<file path="config.mk">
export PLATFORM = asap7
export DESIGN_NAME = trivium_stream_cipher
export DESIGN_NICKNAME = d
export VERILOG_FILES = /design/src/rtl/trivium_stream_cipher.sv
export SDC_FILE = /design/constraint.sdc
export NUM_CORES = 1
export LEC_CHECK = 0
export BUFFER_PORTS_ARGS = -buffer_cell BUFx2_ASAP7_75t_R
export CORE_MARGIN = 3
export CORE_UTILIZATION = 52
export CORNER = BC
export CTS_CLUSTER_SIZE = 20
export DETAILED_ROUTE_END_ITERATION = 7
export GPL_TIMING_DRIVEN = 1
export PLACE_DENSITY = 0.82
export SYNTH_ARGS = -nofsm -noshare
export SYNTH_HDL_FRONTEND = slang
export SYNTH_SLANG_ARGS = --single-unit
</file>
<file path="constraint.sdc">
# times in ps, capacitances in fF
create_clock -name clk -period 210 [get_ports clk]
set_input_delay 21 -clock clk [delete_from_list [all_inputs] [get_ports clk]]
set_output_delay 21 -clock clk [all_outputs]
set_load 5 [all_outputs]
</file>
<file path="src/rtl/trivium_stream_cipher.sv">
// Trivium keystream generator with valid/ready XOR datapath and per-beat bypass.
// UNROLL rounds per clock; keystream is packed LSB-first into a WORD_W buffer.
//
// state | meaning
// IDLE  | no key loaded; only bypass beats pass
// INIT  | 1152-round warm-up in progress, busy = 1
// RUN   | keystream generation, ks_ready = 1
module trivium_stream_cipher #(
  parameter int WORD_W = 8,
  parameter int UNROLL = 1
) (
  input  logic              clk,
  input  logic              rst_n,
  input  logic [79:0]       key,
  input  logic [79:0]       iv,
  input  logic              load,
  output logic              busy,
  output logic              ks_ready,
  input  logic              bypass,
  input  logic [WORD_W-1:0] in_data,
  input  logic              in_valid,
  output logic              in_ready,
  output logic [WORD_W-1:0] out_data,
  output logic              out_valid,
  input  logic              out_ready
);

  localparam int INIT_CYC = 1152 / UNROLL;
  localparam int CNT_W    = $clog2(INIT_CYC + 1);
  localparam int SLICES   = WORD_W / UNROLL;
  localparam int FILL_W   = (SLICES > 1) ? $clog2(SLICES) : 1;
  localparam logic [CNT_W-1:0]  INIT_LAST = CNT_W'(INIT_CYC - 1);
  localparam logic [FILL_W-1:0] FILL_LAST = FILL_W'(SLICES - 1);

  typedef enum logic [1:0] {ST_IDLE, ST_INIT, ST_RUN} state_t;

  state_t              state_q, state_d;
  logic [287:0]        s_q, s_adv, st_work, load_state;
  logic [288:0]        rnd;
  logic [UNROLL-1:0]   z_slice;
  logic [CNT_W-1:0]    cnt_q;
  logic [WORD_W-1:0]   ks_word_q;
  logic [FILL_W-1:0]   ks_fill_q;
  logic                ks_valid_q;
  logic                in_fire, ks_take, gen_en, adv;

  // Returns {z, next_state}; bit i of the state vector holds s(i+1).
  function automatic logic [288:0] trivium_round(input logic [287:0] s);
    logic t1, t2, t3, z;
    t1 = s[65] ^ s[92];
    t2 = s[161] ^ s[176];
    t3 = s[242] ^ s[287];
    z  = t1 ^ t2 ^ t3;
    t1 = t1 ^ (s[90] & s[91]) ^ s[170];
    t2 = t2 ^ (s[174] & s[175]) ^ s[263];
    t3 = t3 ^ (s[285] & s[286]) ^ s[68];
    return {z, s[286:177], t2, s[175:93], t1, s[91:0], t3};
  endfunction

  assign load_state = {3'b111, 108'd0, 4'd0, iv, 13'd0, key};

  always_comb begin
    st_work = s_q;
    rnd     = '0;
    z_slice = '0;
    for (int i = 0; i < UNROLL; i++) begin
      rnd        = trivium_round(st_work);
      z_slice[i] = rnd[288];
      st_work    = rnd[287:0];
    end
    s_adv = st_work;
  end

  always_ff @(posedge clk or negedge rst_n) begin
    if (!rst_n) state_q <= ST_IDLE;
    else        state_q <= state_d;
  end

  always_comb begin
    state_d  = state_q;
    busy     = 1'b0;
    ks_ready = 1'b0;
    case (state_q)
      ST_IDLE: ;
      ST_INIT: begin
        busy = 1'b1;
        if (cnt_q == '0) state_d = ST_RUN;
      end
      ST_RUN:  ks_ready = 1'b1;
      default: state_d = ST_IDLE;
    endcase
    if (load) state_d = ST_INIT;
  end

  // Bypass beats are held back only by load and output back-pressure.
  assign in_ready = (!out_valid || out_ready) && !load &&
                    (bypass || (ks_valid_q && !busy));
  assign in_fire  = in_valid && in_ready;
  assign ks_take  = in_fire && !bypass;
  assign gen_en   = (state_q == ST_RUN) && (!ks_valid_q || ks_take);
  assign adv      = (state_q == ST_INIT) || gen_en;

  always_ff @(posedge clk or negedge rst_n) begin
    if (!rst_n) begin
      cnt_q <= '0;
    end else if (load) begin
      cnt_q <= INIT_LAST;
    end else if (state_q == ST_INIT && cnt_q != '0) begin
      cnt_q <= cnt_q - CNT_W'(1);
    end
  end

  always_ff @(posedge clk or negedge rst_n) begin
    if (!rst_n)    s_q <= '0;
    else if (load) s_q <= load_state;
    else if (adv)  s_q <= s_adv;
  end

  // The fill index is always zero while the word is valid, so a consuming
  // cycle starts writing the next word at slice 0 without a bubble.
  always_ff @(posedge clk or negedge rst_n) begin
    if (!rst_n) begin
      ks_word_q  <= '0;
      ks_fill_q  <= '0;
      ks_valid_q <= 1'b0;
    end else if (load) begin
      ks_fill_q  <= '0;
      ks_valid_q <= 1'b0;
    end else begin
      if (ks_take) ks_valid_q <= 1'b0;
      if (gen_en) begin
        ks_word_q[int'(ks_fill_q) * UNROLL +: UNROLL] <= z_slice;
        if (ks_fill_q == FILL_LAST) begin
          ks_fill_q  <= '0;
          ks_valid_q <= 1'b1;
        end else begin
          ks_fill_q <= ks_fill_q + FILL_W'(1);
        end
      end
    end
  end

  always_ff @(posedge clk or negedge rst_n) begin
    if (!rst_n) begin
      out_valid <= 1'b0;
      out_data  <= '0;
    end else if (load) begin
      out_valid <= 1'b0;
    end else if (in_fire) begin
      out_valid <= 1'b1;
      out_data  <= bypass ? in_data : (in_data ^ ks_word_q);
    end else if (out_ready) begin
      out_valid <= 1'b0;
    end
  end

endmodule
</file>
# Word-level counts from Yosys, hierarchy flattened
# Index checks and enable logic that the tools add are counted.
# Widths: inputs -> output; s select.
[totals]
elab_cells = 84
register_bits = 322
inputBits = 174
output_inout_bits = 12
[classes]
n_mux = 23
n_reduce_logical = 28
add_sub_neg = 2
magnitude_cmp = 2
n_eq_ne = 5
bitwise = 16
[ops]
columns = ["op", "n"]
rows = [
  ["$mux 288", 2],
  ["$mux 11", 2],
  ["$logic_not 11->1", 1],
  ["$reduce_bool 11->1", 1],
  ["$sub 11x1->11 const B", 1],
  ["$xor 1x1->1", 11],
  ["$mux 1", 10],
  ["$mux 3", 3],
  ["$bwmux 8", 1],
  ["$logic_and 1x1->1", 8],
  ["$mux 8", 1],
  ["$xor 8x8->8", 1],
  ["$reduce_and 2->1", 3],
  ["$reduce_bool 2->1", 3],
  ["$logic_not 1->1", 5],
  ["$logic_or 1x1->1", 4],
  ["$lt 3x4->1 const B", 1],
  ["$mux 2", 2],
  ["$pmux 2 s2", 1],
  ["$add 3x1->3 const B", 1],
  ["$and 1x1->1", 3],
  ["$demux 1 s3", 1],
  ["$eq 3x3->1 const B", 1],
  ["$ge 3x1->1 const B", 1],
  ["8 further kinds", 8],
]

# Longest topological paths before layout
# Gate-level depths: netlist (run 1).
[logic_depth]
ltp_word = 13
mapped_depth = 9
mapped_depth_nobuf = 6

# Worst setup path before layout (run 1)
# OpenSTA, ideal clock, no wires.
[synth_timing]
path_kind = "register to register"
from = "register state_q[1]"
to = "register s_q[161]"
t_arrival_ps = 185.5
setup_time_ps = 15.1
setup_slack_ps = 9.4
t_required_ps = 194.9
path_stages_with_launch = 9
path_buffers = 3
period_less_slack_ps = 200.6
path_cell_list = "DFFASRHQNx1 > INVx2 > AND2x4 > AO21x1 > BUFx6f > BUFx12f > BUFx4f > OA211x2 > AOI21x1"
[synth_between]
elab_chain_len = 12
word_cells_on_any_way = 13
classes_between = "eq/ne (2); mux (1); reduce/logical (10)"
[synth_rtl]
columns = ["element", "line", "source"]
rows = [
  ["from (decl)", "37", "state_t state_q, state_d;"],
  ["from (signal assigned)", "76", "else state_q <= state_d;"],
  ["$eq 2x1->1", "83, 101", ""],
  ["$mux 1", "83", "case (state_q)"],
  ["$logic_not 1->1", "97", "(bypass || (ks_valid_q && !busy));"],
  ["$logic_and 1x1->1", "97", ""],
  ["$logic_or 1x1->1", "97", ""],
  ["$logic_and 1x1->1", "96", "assign in_ready = (!out_valid || out_ready) && !load &&"],
  ["$logic_and 1x1->1", "98", "assign in_fire = in_valid && in_ready;"],
  ["$logic_and 1x1->1", "99", "assign ks_take = in_fire && !bypass;"],
  ["$logic_or 1x1->1", "100", "assign gen_en = (state_q == ST_RUN) && (!ks_valid_q || ks_take);"],
  ["$logic_and 1x1->1", "100", ""],
  ["$logic_or 1x1->1 *", "101", "assign adv = (state_q == ST_INIT) || gen_en;"],
  ["$reduce_bool 2->1 (no source line) *", "-", ""],
  ["to (signal assigned)", "115", "else if (load) s_q <= load_state;"],
  ["to (signal assigned)", "116", "else if (adv) s_q <= s_adv;"],
  ["to (decl)", "38", "logic [287:0] s_q, s_adv, st_work, load_state;"],
]
# Mark *: on every way between the ends. The rest lies on a longest branch, timed or not.
# A chain may end at the register's enable or synchronous reset.

# Worst setup path in the final report (run 1)
[layout_timing]
from = "register state_q[1]"
to = "register s_q[52]"
# Same word-level chain as after synthesis.

==> metrics.txt, run 1 <==
core area=438 um2; share of cells above drive strength 1=0.502; RePlAce Congestion=0.542; Util after Layout=0.716; Fillers=1554; post-synth cell types=29; GR Overflow Total=0; WS Path Type=reg -> reg; GRT Overall Usage=0.0865; Internal Power=3.42 mW; Gate power share=0.188; Crit Path Max Fanout=31; Longest Clk Path Bufs=3; CP Launch Type=flip-flop; Routed Antenna Nets=0; Synth Instances=1343; maximum capacitance violations=0; wire length on M2=1.80 mm; Ports=186; Pre-antenna DRT Iters=4; drt drc=0; vias in the first global route=16325; clock sink total=322; sw frac=0.293; Die Y=27.1 um; largest net degree at the start of global routing=83; Yosys reg bits=322; Worst-path clk slew=14 ps; vias per cell=7.26; final number of setup-violating endpoints=199; Slew Viols, Final=0; global-route wire length before repair=8.52 mm; DP HPWL=3.28 mm; fin crit share=1.09; Port Buf Inserts=185; power consumption=4.83 mW; PwrDens=15400 nW/um2; critical path endpoint category=flip-flop; Yosys top cell area share=0.526; M4 WL=736 um; Seq/Total Area, Yosys=0.526; H-tree depth=2; HP Class=in -> reg; CP Cell Sequence=BUFx3 -> INVx2 -> AND2x4 -> AO21x2 -> BUFx3 -> BUFx12f -> OA211x2 -> AOI21x1; setup ws final=-19.6 ps; TritonCTS Buffers=38; layout net count=2575; wire per inst=2.40 um; synth warn=1; Max Freq=4360 MHz; outcome=complete, but fails checks; Initial Util=0.530; RSZ-0062 raised after global routing=true; drt initial violations=558; area delta synth->final=35.1%; clk root buf=BUFx4; relative slew slack=0.336; Worst Path Arrival=289 ps; Die ar.=735 um2; mean post-synth cell area=0.173 um2; post-synthesis cell area=232 um2; Worst-Margin Slew=213 ps; worst r2r path cells=8; Slowest cell on crit path=DFFASRHQNx1; Synth area leader=DFFASRHQNx1; Psw=1.42 mW; cell mode on critical path=BUFx3; ANT cells=0; Clk Latency, worst-skew pair=75 ps; critical path required time=270 ps; Leakage=165 nW; skew final=6.22 ps; # rows=77; M3 WL=3.28 mm; CP max stage delay=44 ps; WL final=6.20 mm; die width=27.1 um; clock share of power=0.427; Seq pwr share=0.385; final hold vios=0; Hold Path Stages=6; min cycle time layout=230 ps; failing checks=negative setup slack; worst vdd ir=9120 uV; routed via count=18748; CTS tree=built; Area contributors post-synth=DFFASRHQNx1 (53%), AOI21x1 (15%), OA211x2 (8.1%); Final Hold Slack=5.96 ps; most frequent cells in the layout=BUFx2 (727), DFFASRHQNx1 (322), TIEHIx1 (322), AOI21x1 (297), NAND2x1 (169); most common cell after layout, fill and taps aside=BUFx2
sequential cells by signal, indices dropped and copies added, names as in the netlist:
name and flops:
out_data 8, ks_valid_q 1, ks_fill_q 3, s_q 288, cnt_q 11, ks_word_q 8
out_valid 1, state_q 2
per-layer routing:
layer  global-route usage  vias up
M5                 0.0362        2
M6                      0        0
M1                      -     6542
M3                  0.181     1682
M7                      0        -
M4                 0.0186      246
M2                  0.186    10276
worst max-delay path, delay by kind of cell (launching register included):
family,cells,cell delay [ps]
flops,1,44
simple gates,1,16
compound gates,3,80
buf+inv,4,58
power groups by stage:
stage                     clock, mW  combinational (mW)  sequential (mW)
after floorplan                   0               0.462             1.87
after global placement            0               0.629             1.88
after detailed placement          0               0.638             1.89
after CTS                      2.05               0.811             1.85
after global routing           2.14               0.940             1.86
final                          2.06               0.907             1.86
final cells by class:
type                    instances  area (um2)  area share
multi-input cells             878        94.6       0.302
clock buffers                  62        9.90      0.0316
well taps                     154        4.49      0.0143
clock inverters                 5       0.365     0.00116
flip-flops and latches        322         122       0.390
tie cells                     322        14.1      0.0450
inverters                      21        1.02     0.00326
repair buffers                818        66.8       0.213
logic make-up after synthesis:
family          synth area share
compound gates             0.301
xor+xnor                  0.0124
buf+inv                   0.0665
flops                      0.526
other cells             0.000189
simple gates              0.0935
through the flow:
stage / std cells / setup WS (ps) / instance area, um2 / TNS, ps
after floorplan: 1664 / 9.44 / 246 / 0
after global placement: 1946 / 8.89 / 258 / 0
after detailed placement: 1946 / 4.17 / 258 / 0
after CTS: 2429 / -8.15 / 299 / -78.1
after global routing: 2582 / -25.3 / 313 / -2883
final: 2582 / -19.6 / 313 / -1846
worst paths after layout:
path                             from  endpoint  slack, ps
min reg2reg                   s_q[28]   s_q[28]         39
max reg2reg                state_q[1]   s_q[52]        -20
max                        state_q[1]   s_q[52]        -20
min                            key[0]    s_q[0]          6
min in group asynchronous       rst_n   s_q[60]         11
max in group asynchronous       rst_n  s_q[147]         85
cell usage after synthesis:
cell and count:
OR2x2 6, NAND2x1 170, AND2x4 1, AO21x1 10, NAND3x1 2, INVx2 1
AOI21x1 297, AND5x1 1, XOR2x2 7, AO31x2 1, AND3x1 19, OAI22x1 1
BUFx4f 10, OAI21x1 19, AND2x2 13, AND4x1 8, XNOR2x2 11, BUFx3 13
OA211x2 161, NOR2x1 6, OA21x2 127, BUFx6f 6, DFFASRHQNx1 322, BUFx12f 24
TIEHIx1 1, OR3x1 18, BUFx2 68, INVx3 2, INVx1 18
repair_timing:
item,in CTS,in global routing
cloned,1,16
resized for setup,16,54
setup endpoints to repair,25,228
hold buffers,409,128
endpoints found under the hold margin,477,39
pin swaps,4,8
setup buffers,7,10
Power figures use the tool's default switching activity.
==> run 2: changes to the inputs <==
--- a/config.mk
+++ b/config.mk
@@ -12,6 +12,7 @@
 export CTS_CLUSTER_SIZE = 20
 export DETAILED_ROUTE_END_ITERATION = 7
 export GPL_TIMING_DRIVEN = 1
+export MAX_ROUTING_LAYER = M5
 export PLACE_DENSITY = 0.82
 export SYNTH_ARGS = -nofsm -noshare
 export SYNTH_HDL_FRONTEND = slang
==> run 2 against run 1 <==
The flow still finishes with violations (negative setup slack). Largest cell class unchanged. Critical endpoint is now s_q[144]. Clock skew down 1.3 ps. Via count shrank 0.25%. Sequential cell count is the same.
==> metrics.txt, run 2 (synthesized netlist as in run 1, its figures left out) <==
r2r startpoint=out_valid; WL final=6.33 mm; Fillers=1496; min cycle time layout=228 ps; power consumption=4.82 mW; most common cell after layout, fill and taps aside=BUFx2; Worst-path clk slew=12 ps; Longest Clk Path Bufs=3; H-tree depth=2; CP Launch Type=flip-flop; largest net degree at the start of global routing=102; DP HPWL=3.28 mm; HP Class=in -> async; skew final=4.95 ps; WP buf/inv=3; wire per inst=2.45 um; GR Overflow Total=0; Fin Setup TNS=-3448 ps; CP max stage delay=45 ps; vias per cell=7.23; ANT cells=0; Slowest cell on crit path=DFFASRHQNx1; clk root buf=BUFx4; relative slew slack=0.327; most frequent cells in the layout=BUFx2 (723), DFFASRHQNx1 (322), TIEHIx1 (322), AOI21x1 (297), NAND2x1 (169); WS Path Type=reg -> reg; design area=317 um2; clock sink total=322; Port Buf Inserts=185; Clk Latency, worst-skew pair=74 ps; Final Hold Slack=2.87 ps; CP top delay family=simple AND/OR/NAND/NOR gates; Worst Path Arrival=286 ps; final hold vios=0; CTS tree=built; Largest regs=s_q (288), cnt_q (11); Routed Antenna Nets=0; critical path endpoint category=flip-flop; cell mode on critical path=BUFx6f; RSZ-0062 raised after global routing=true; Die Y=27.1 um; worst vdd ir=7750 uV; final number of setup-violating endpoints=292; drt initial violations=603; Pre-antenna DRT Iters=6; RePlAce Congestion=0.585; CP Cell Sequence=OR2x2 -> BUFx6f -> AND4x1 -> OAI21x1 -> AND3x4 -> BUFx6f -> BUFx6f -> AOI21x1; area of the multi-input gates=94.7 um2; # rows=77; Initial Util=0.530; placed inst area=258 um2; Die ar.=735 um2; area delta synth->final=36.7%; Top reg by flops=s_q; outcome=complete, but fails checks; Worst-Margin Slew=215 ps; Largest register FFs=288; share of cells above drive strength 1=0.503; GRT Overall Usage=0.112; die width=27.1 um; worst r2r path cells=8; Ports=186; Slew Viols, Final=0; failing checks=negative setup slack; maximum capacitance violations=0; Util after Layout=0.724; sequential cell area=122 um2; PwrDens=15200 nW/um2; r2r setup slk=-18 ps; layout net count=2580; critical path required time=268 ps; Leakage=172 nW; routed via count=18702; setup ws final=-18.3 ps; core area=438 um2; vias in the first global route=16083; TritonCTS Buffers=38; Crit Path Max Fanout=12; global-route wire length before repair=8.50 mm; Max Freq=4380 MHz; R2R Path End=s_q[144]; fin crit share=1.09; drt drc=0
-- run 2: cell types whose count changed in the layout (fill, tap and decap cells not counted), sizes merged --
| cell | delta |
|---|---|
| INV | -5 |
| BUF | +8 |
-- run 2: area by class of cell --
class	count	share of cell area
inverters	21	0.00322
flip-flops and latches	322	0.385
repair buffers	823	0.223
multi-input cells	878	0.299
well taps	154	0.0142
clock buffers	65	0.0319
tie cells	322	0.0444
-- run 2: layer usage --
metal  global-route usage  wire length (um)  up-vias
M3                  0.179              3360     1691
M6                      -                 0        0
M5                 0.0347               377        0
M1                      -                 -     6550
M2                  0.188              1860    10217
M4                 0.0180               729      244
M7                      -                 0        -
-- run 2: power breakdown --
group	internal, mW	switching, mW	total (mW)
clock network	1.21	0.834	2.04
logic	0.466	0.447	0.914
registers	1.75	0.114	1.86
-- run 2: tightest hold or removal path, cell delays in order --
cell    delay, ps
BUFx2          10
BUFx2          11
BUFx2          12
BUFx6f         13
BUFx6f         24
-- run 2: stage by stage --
step,instances,setup WS [ps]
2_1_floorplan,1664,9.44
3_3_place_gp,1942,5.23
3_5_place_dp,1942,1.39
4_1_cts,2434,-11.6
5_1_grt,2585,-20.7
6_report,2585,-18.3
-- run 2: worst max-delay path by stage --
stage	start	to	slack, ps	depth (start not counted)
detailed placement	out_valid	s_q[130]	1	6
global route	out_valid	s_q[125]	-21	8
floorplan	state_q[1]	s_q[161]	9	8
finish	out_valid	s_q[144]	-18	8
CTS	out_valid	in_ready	-12	5
global placement	out_valid	s_q[125]	5	6
-- run 2: timing repair --
item                                    in CTS  in global routing
pin swaps                                   25                 30
gates resized for setup                     60                 54
cloned                                       4                 18
setup buffers                               14                 14
endpoints found under the setup margin      72                291
endpoints found under the hold margin      495                 36
hold buffers                               409                123
==> run 3: changes to the inputs <==
--- a/config.mk
+++ b/config.mk
@@ -5,7 +5,7 @@
 export SDC_FILE = /design/constraint.sdc
 export NUM_CORES = 1
 export LEC_CHECK = 0
-export BUFFER_PORTS_ARGS = -buffer_cell BUFx2_ASAP7_75t_R
+export BUFFER_PORTS_ARGS = -buffer_cell BUFx4_ASAP7_75t_R
 export CORE_MARGIN = 3
 export CORE_UTILIZATION = 52
 export CORNER = BC
==> run 3 against run 2 <==
The flow still finishes with violations (negative setup slack). Total power shrank 4.4%. Via count shrank 7.8%. Count of clock-buffer cells in the layout shrank 4. Global-route usage shrank 0.15 points. Non-clock buffer count shrank 185. Worst hold slack lost 1.3 ps. Sequential power is essentially flat. Combinational power shrank 4.6%. Register-to-register slack gained 9 ps. Clock power shrank 8%. First-iteration DRC count shrank 30%. Critical endpoint is now s_q[78]. Highest routed layer unchanged.
==> metrics.txt, run 3 (synthesized netlist as in run 1, its figures left out) <==
outcome=complete, but fails checks; failing checks=negative setup slack; Largest register FFs=288; WS Path Type=reg -> reg; Clk Latency, worst-skew pair=71 ps; Non-Filler Instances=2396; maximum capacitance violations=0; Longest Clk Path Bufs=3; Max Freq=4560 MHz; Util after Layout=0.695; GRT Overall Usage=0.111; RePlAce Congestion=0.597; Die Y=27.1 um; critical path required time=265 ps; skew final=4.54 ps; final hold vios=0; global-route wire length before repair=8.45 mm; vias per cell=7.20; drt initial violations=423; Slowest cell on crit path=DFFASRHQNx1; Pre-antenna DRT Iters=4; Initial Util=0.530; Largest regs=s_q (288), cnt_q (11); CP max stage delay=43 ps; most common cell after layout, fill and taps aside=BUFx2; ANT cells=0; wire per inst=2.30 um; Slew Viols, Final=0; CP Cell Sequence=OR2x2 -> AND4x1 -> OAI21x1 -> AND3x4 -> BUFx12f -> BUFx6f -> AOI21x1; setup ws final=-9.49 ps; area delta synth->final=31.2%; drt drc=0; share of cells above drive strength 1=0.461; relative slew slack=0.198; min cycle time layout=219 ps; Worst-path clk slew=12 ps; worst vdd ir=8010 uV; clk root buf=BUFx4; Leakage=157 nW; dpl cells=1952; largest net degree at the start of global routing=70; die width=27.1 um; final number of setup-violating endpoints=122; vias in the first global route=15993; DP HPWL=3.37 mm; CP Launch Type=flip-flop; routed via count=17240; WL final=5.52 mm; Ports=186; H-tree depth=2; most frequent cells in the layout=BUFx2 (370), DFFASRHQNx1 (322), TIEHIx1 (322), AOI21x1 (297), BUFx4 (185); CTS tree=built; Die ar.=735 um2; Crit Path Max Fanout=16; Top reg by flops=s_q; GR Overflow Total=0; CP top delay family=simple AND/OR/NAND/NOR gates; TritonCTS Buffers=37; PwrDens=15100 nW/um2; RSZ-0062 raised after global routing=true; Worst-Margin Slew=257 ps; HP Class=in -> async; critical path endpoint category=flip-flop; core area=438 um2; # rows=77; fin crit share=1.05; Worst Path Arrival=274 ps; layout net count=2394; Routed Antenna Nets=0; Port Buf Inserts=185; WP buf/inv=2; clock sink total=322
==> run 3: changes by cell type in the layout (fill, tap and decap cells not counted), sizes merged <==
cell,before,now
BUF,888,699
==> run 3: per-layer routing <==
metal / part of all wire / routed length [um] / global-route usage / vias up
M1: - / - / - / 6175
M2: 0.32 / 1770 / 0.189 / 9582
M3: 0.53 / 2900 / 0.183 / 1291
M4: 0.10 / 554 / 0.0144 / 192
M5: 0.053 / 295 / 0.0260 / 0
M6: 0 / 0 / - / 0
M7: 0 / 0 / - / -
==> run 3: worst paths after layout <==
path	start	end	slack, ps	cells after the start
setup / recovery	out_valid	s_q[78]	-9	7
hold / removal	rst_n	s_q[225]	2	5
setup reg to reg	out_valid	s_q[78]	-9	7
hold reg to reg	s_q[149]	s_q[149]	39	1
max in group asynchronous	rst_n	s_q[176]	105	5
min in group clk	key[23]	s_q[23]	5	6
==> run 3: per-stage QoR <==
stage          hold WS [ps]  power, mW  instance area (um2)  setup WS (ps)  setup TNS, ps
5_1_grt               0.142       4.73                  304          -10.7          -1023
6_report               1.58       4.61                  304          -9.49           -330
2_1_floorplan          4.10       2.34                  246           9.44              0
3_5_place_dp           33.7       2.58                  263         0.0857              0
4_1_cts                1.93       4.59                  299          -1.65          -1.65
3_3_place_gp           28.8       2.57                  263           4.46              0
==> run 3: power by group <==
part	total [mW]	switching (mW)	leakage [nW]	internal (mW)
Sequential	1.86	0.108	35.4	1.75
Combinational	0.872	0.413	114	0.459
Clock	1.88	0.796	7.72	1.08
==> run 3: layout make-up <==
type	count	area (um2)
Multi-Input combinational cell	878	94.6
Fill cell	1623	133
Tap cell	154	4.49
Clock buffer	61	9.16
Inverter	21	1.02
Timing Repair Buffer	638	59.0
Tie cell	322	14.1
Sequential cell	322	122
==> run 3: repair_timing <==
action                                 CTS  global route
cloned                                   0             9
hold buffers                           357             0
gates resized for setup                  7            69
endpoints found under the hold margin  246             0
pin swaps                                2            15
setup endpoints to repair               49           264
setup buffers                            5            14
==> run 3: tightest hold or removal path, cell delays in order <==
cell and delay [ps]:
BUFx2 10, BUFx2 11, BUFx2 12, BUFx6f 14, BUFx6f 23
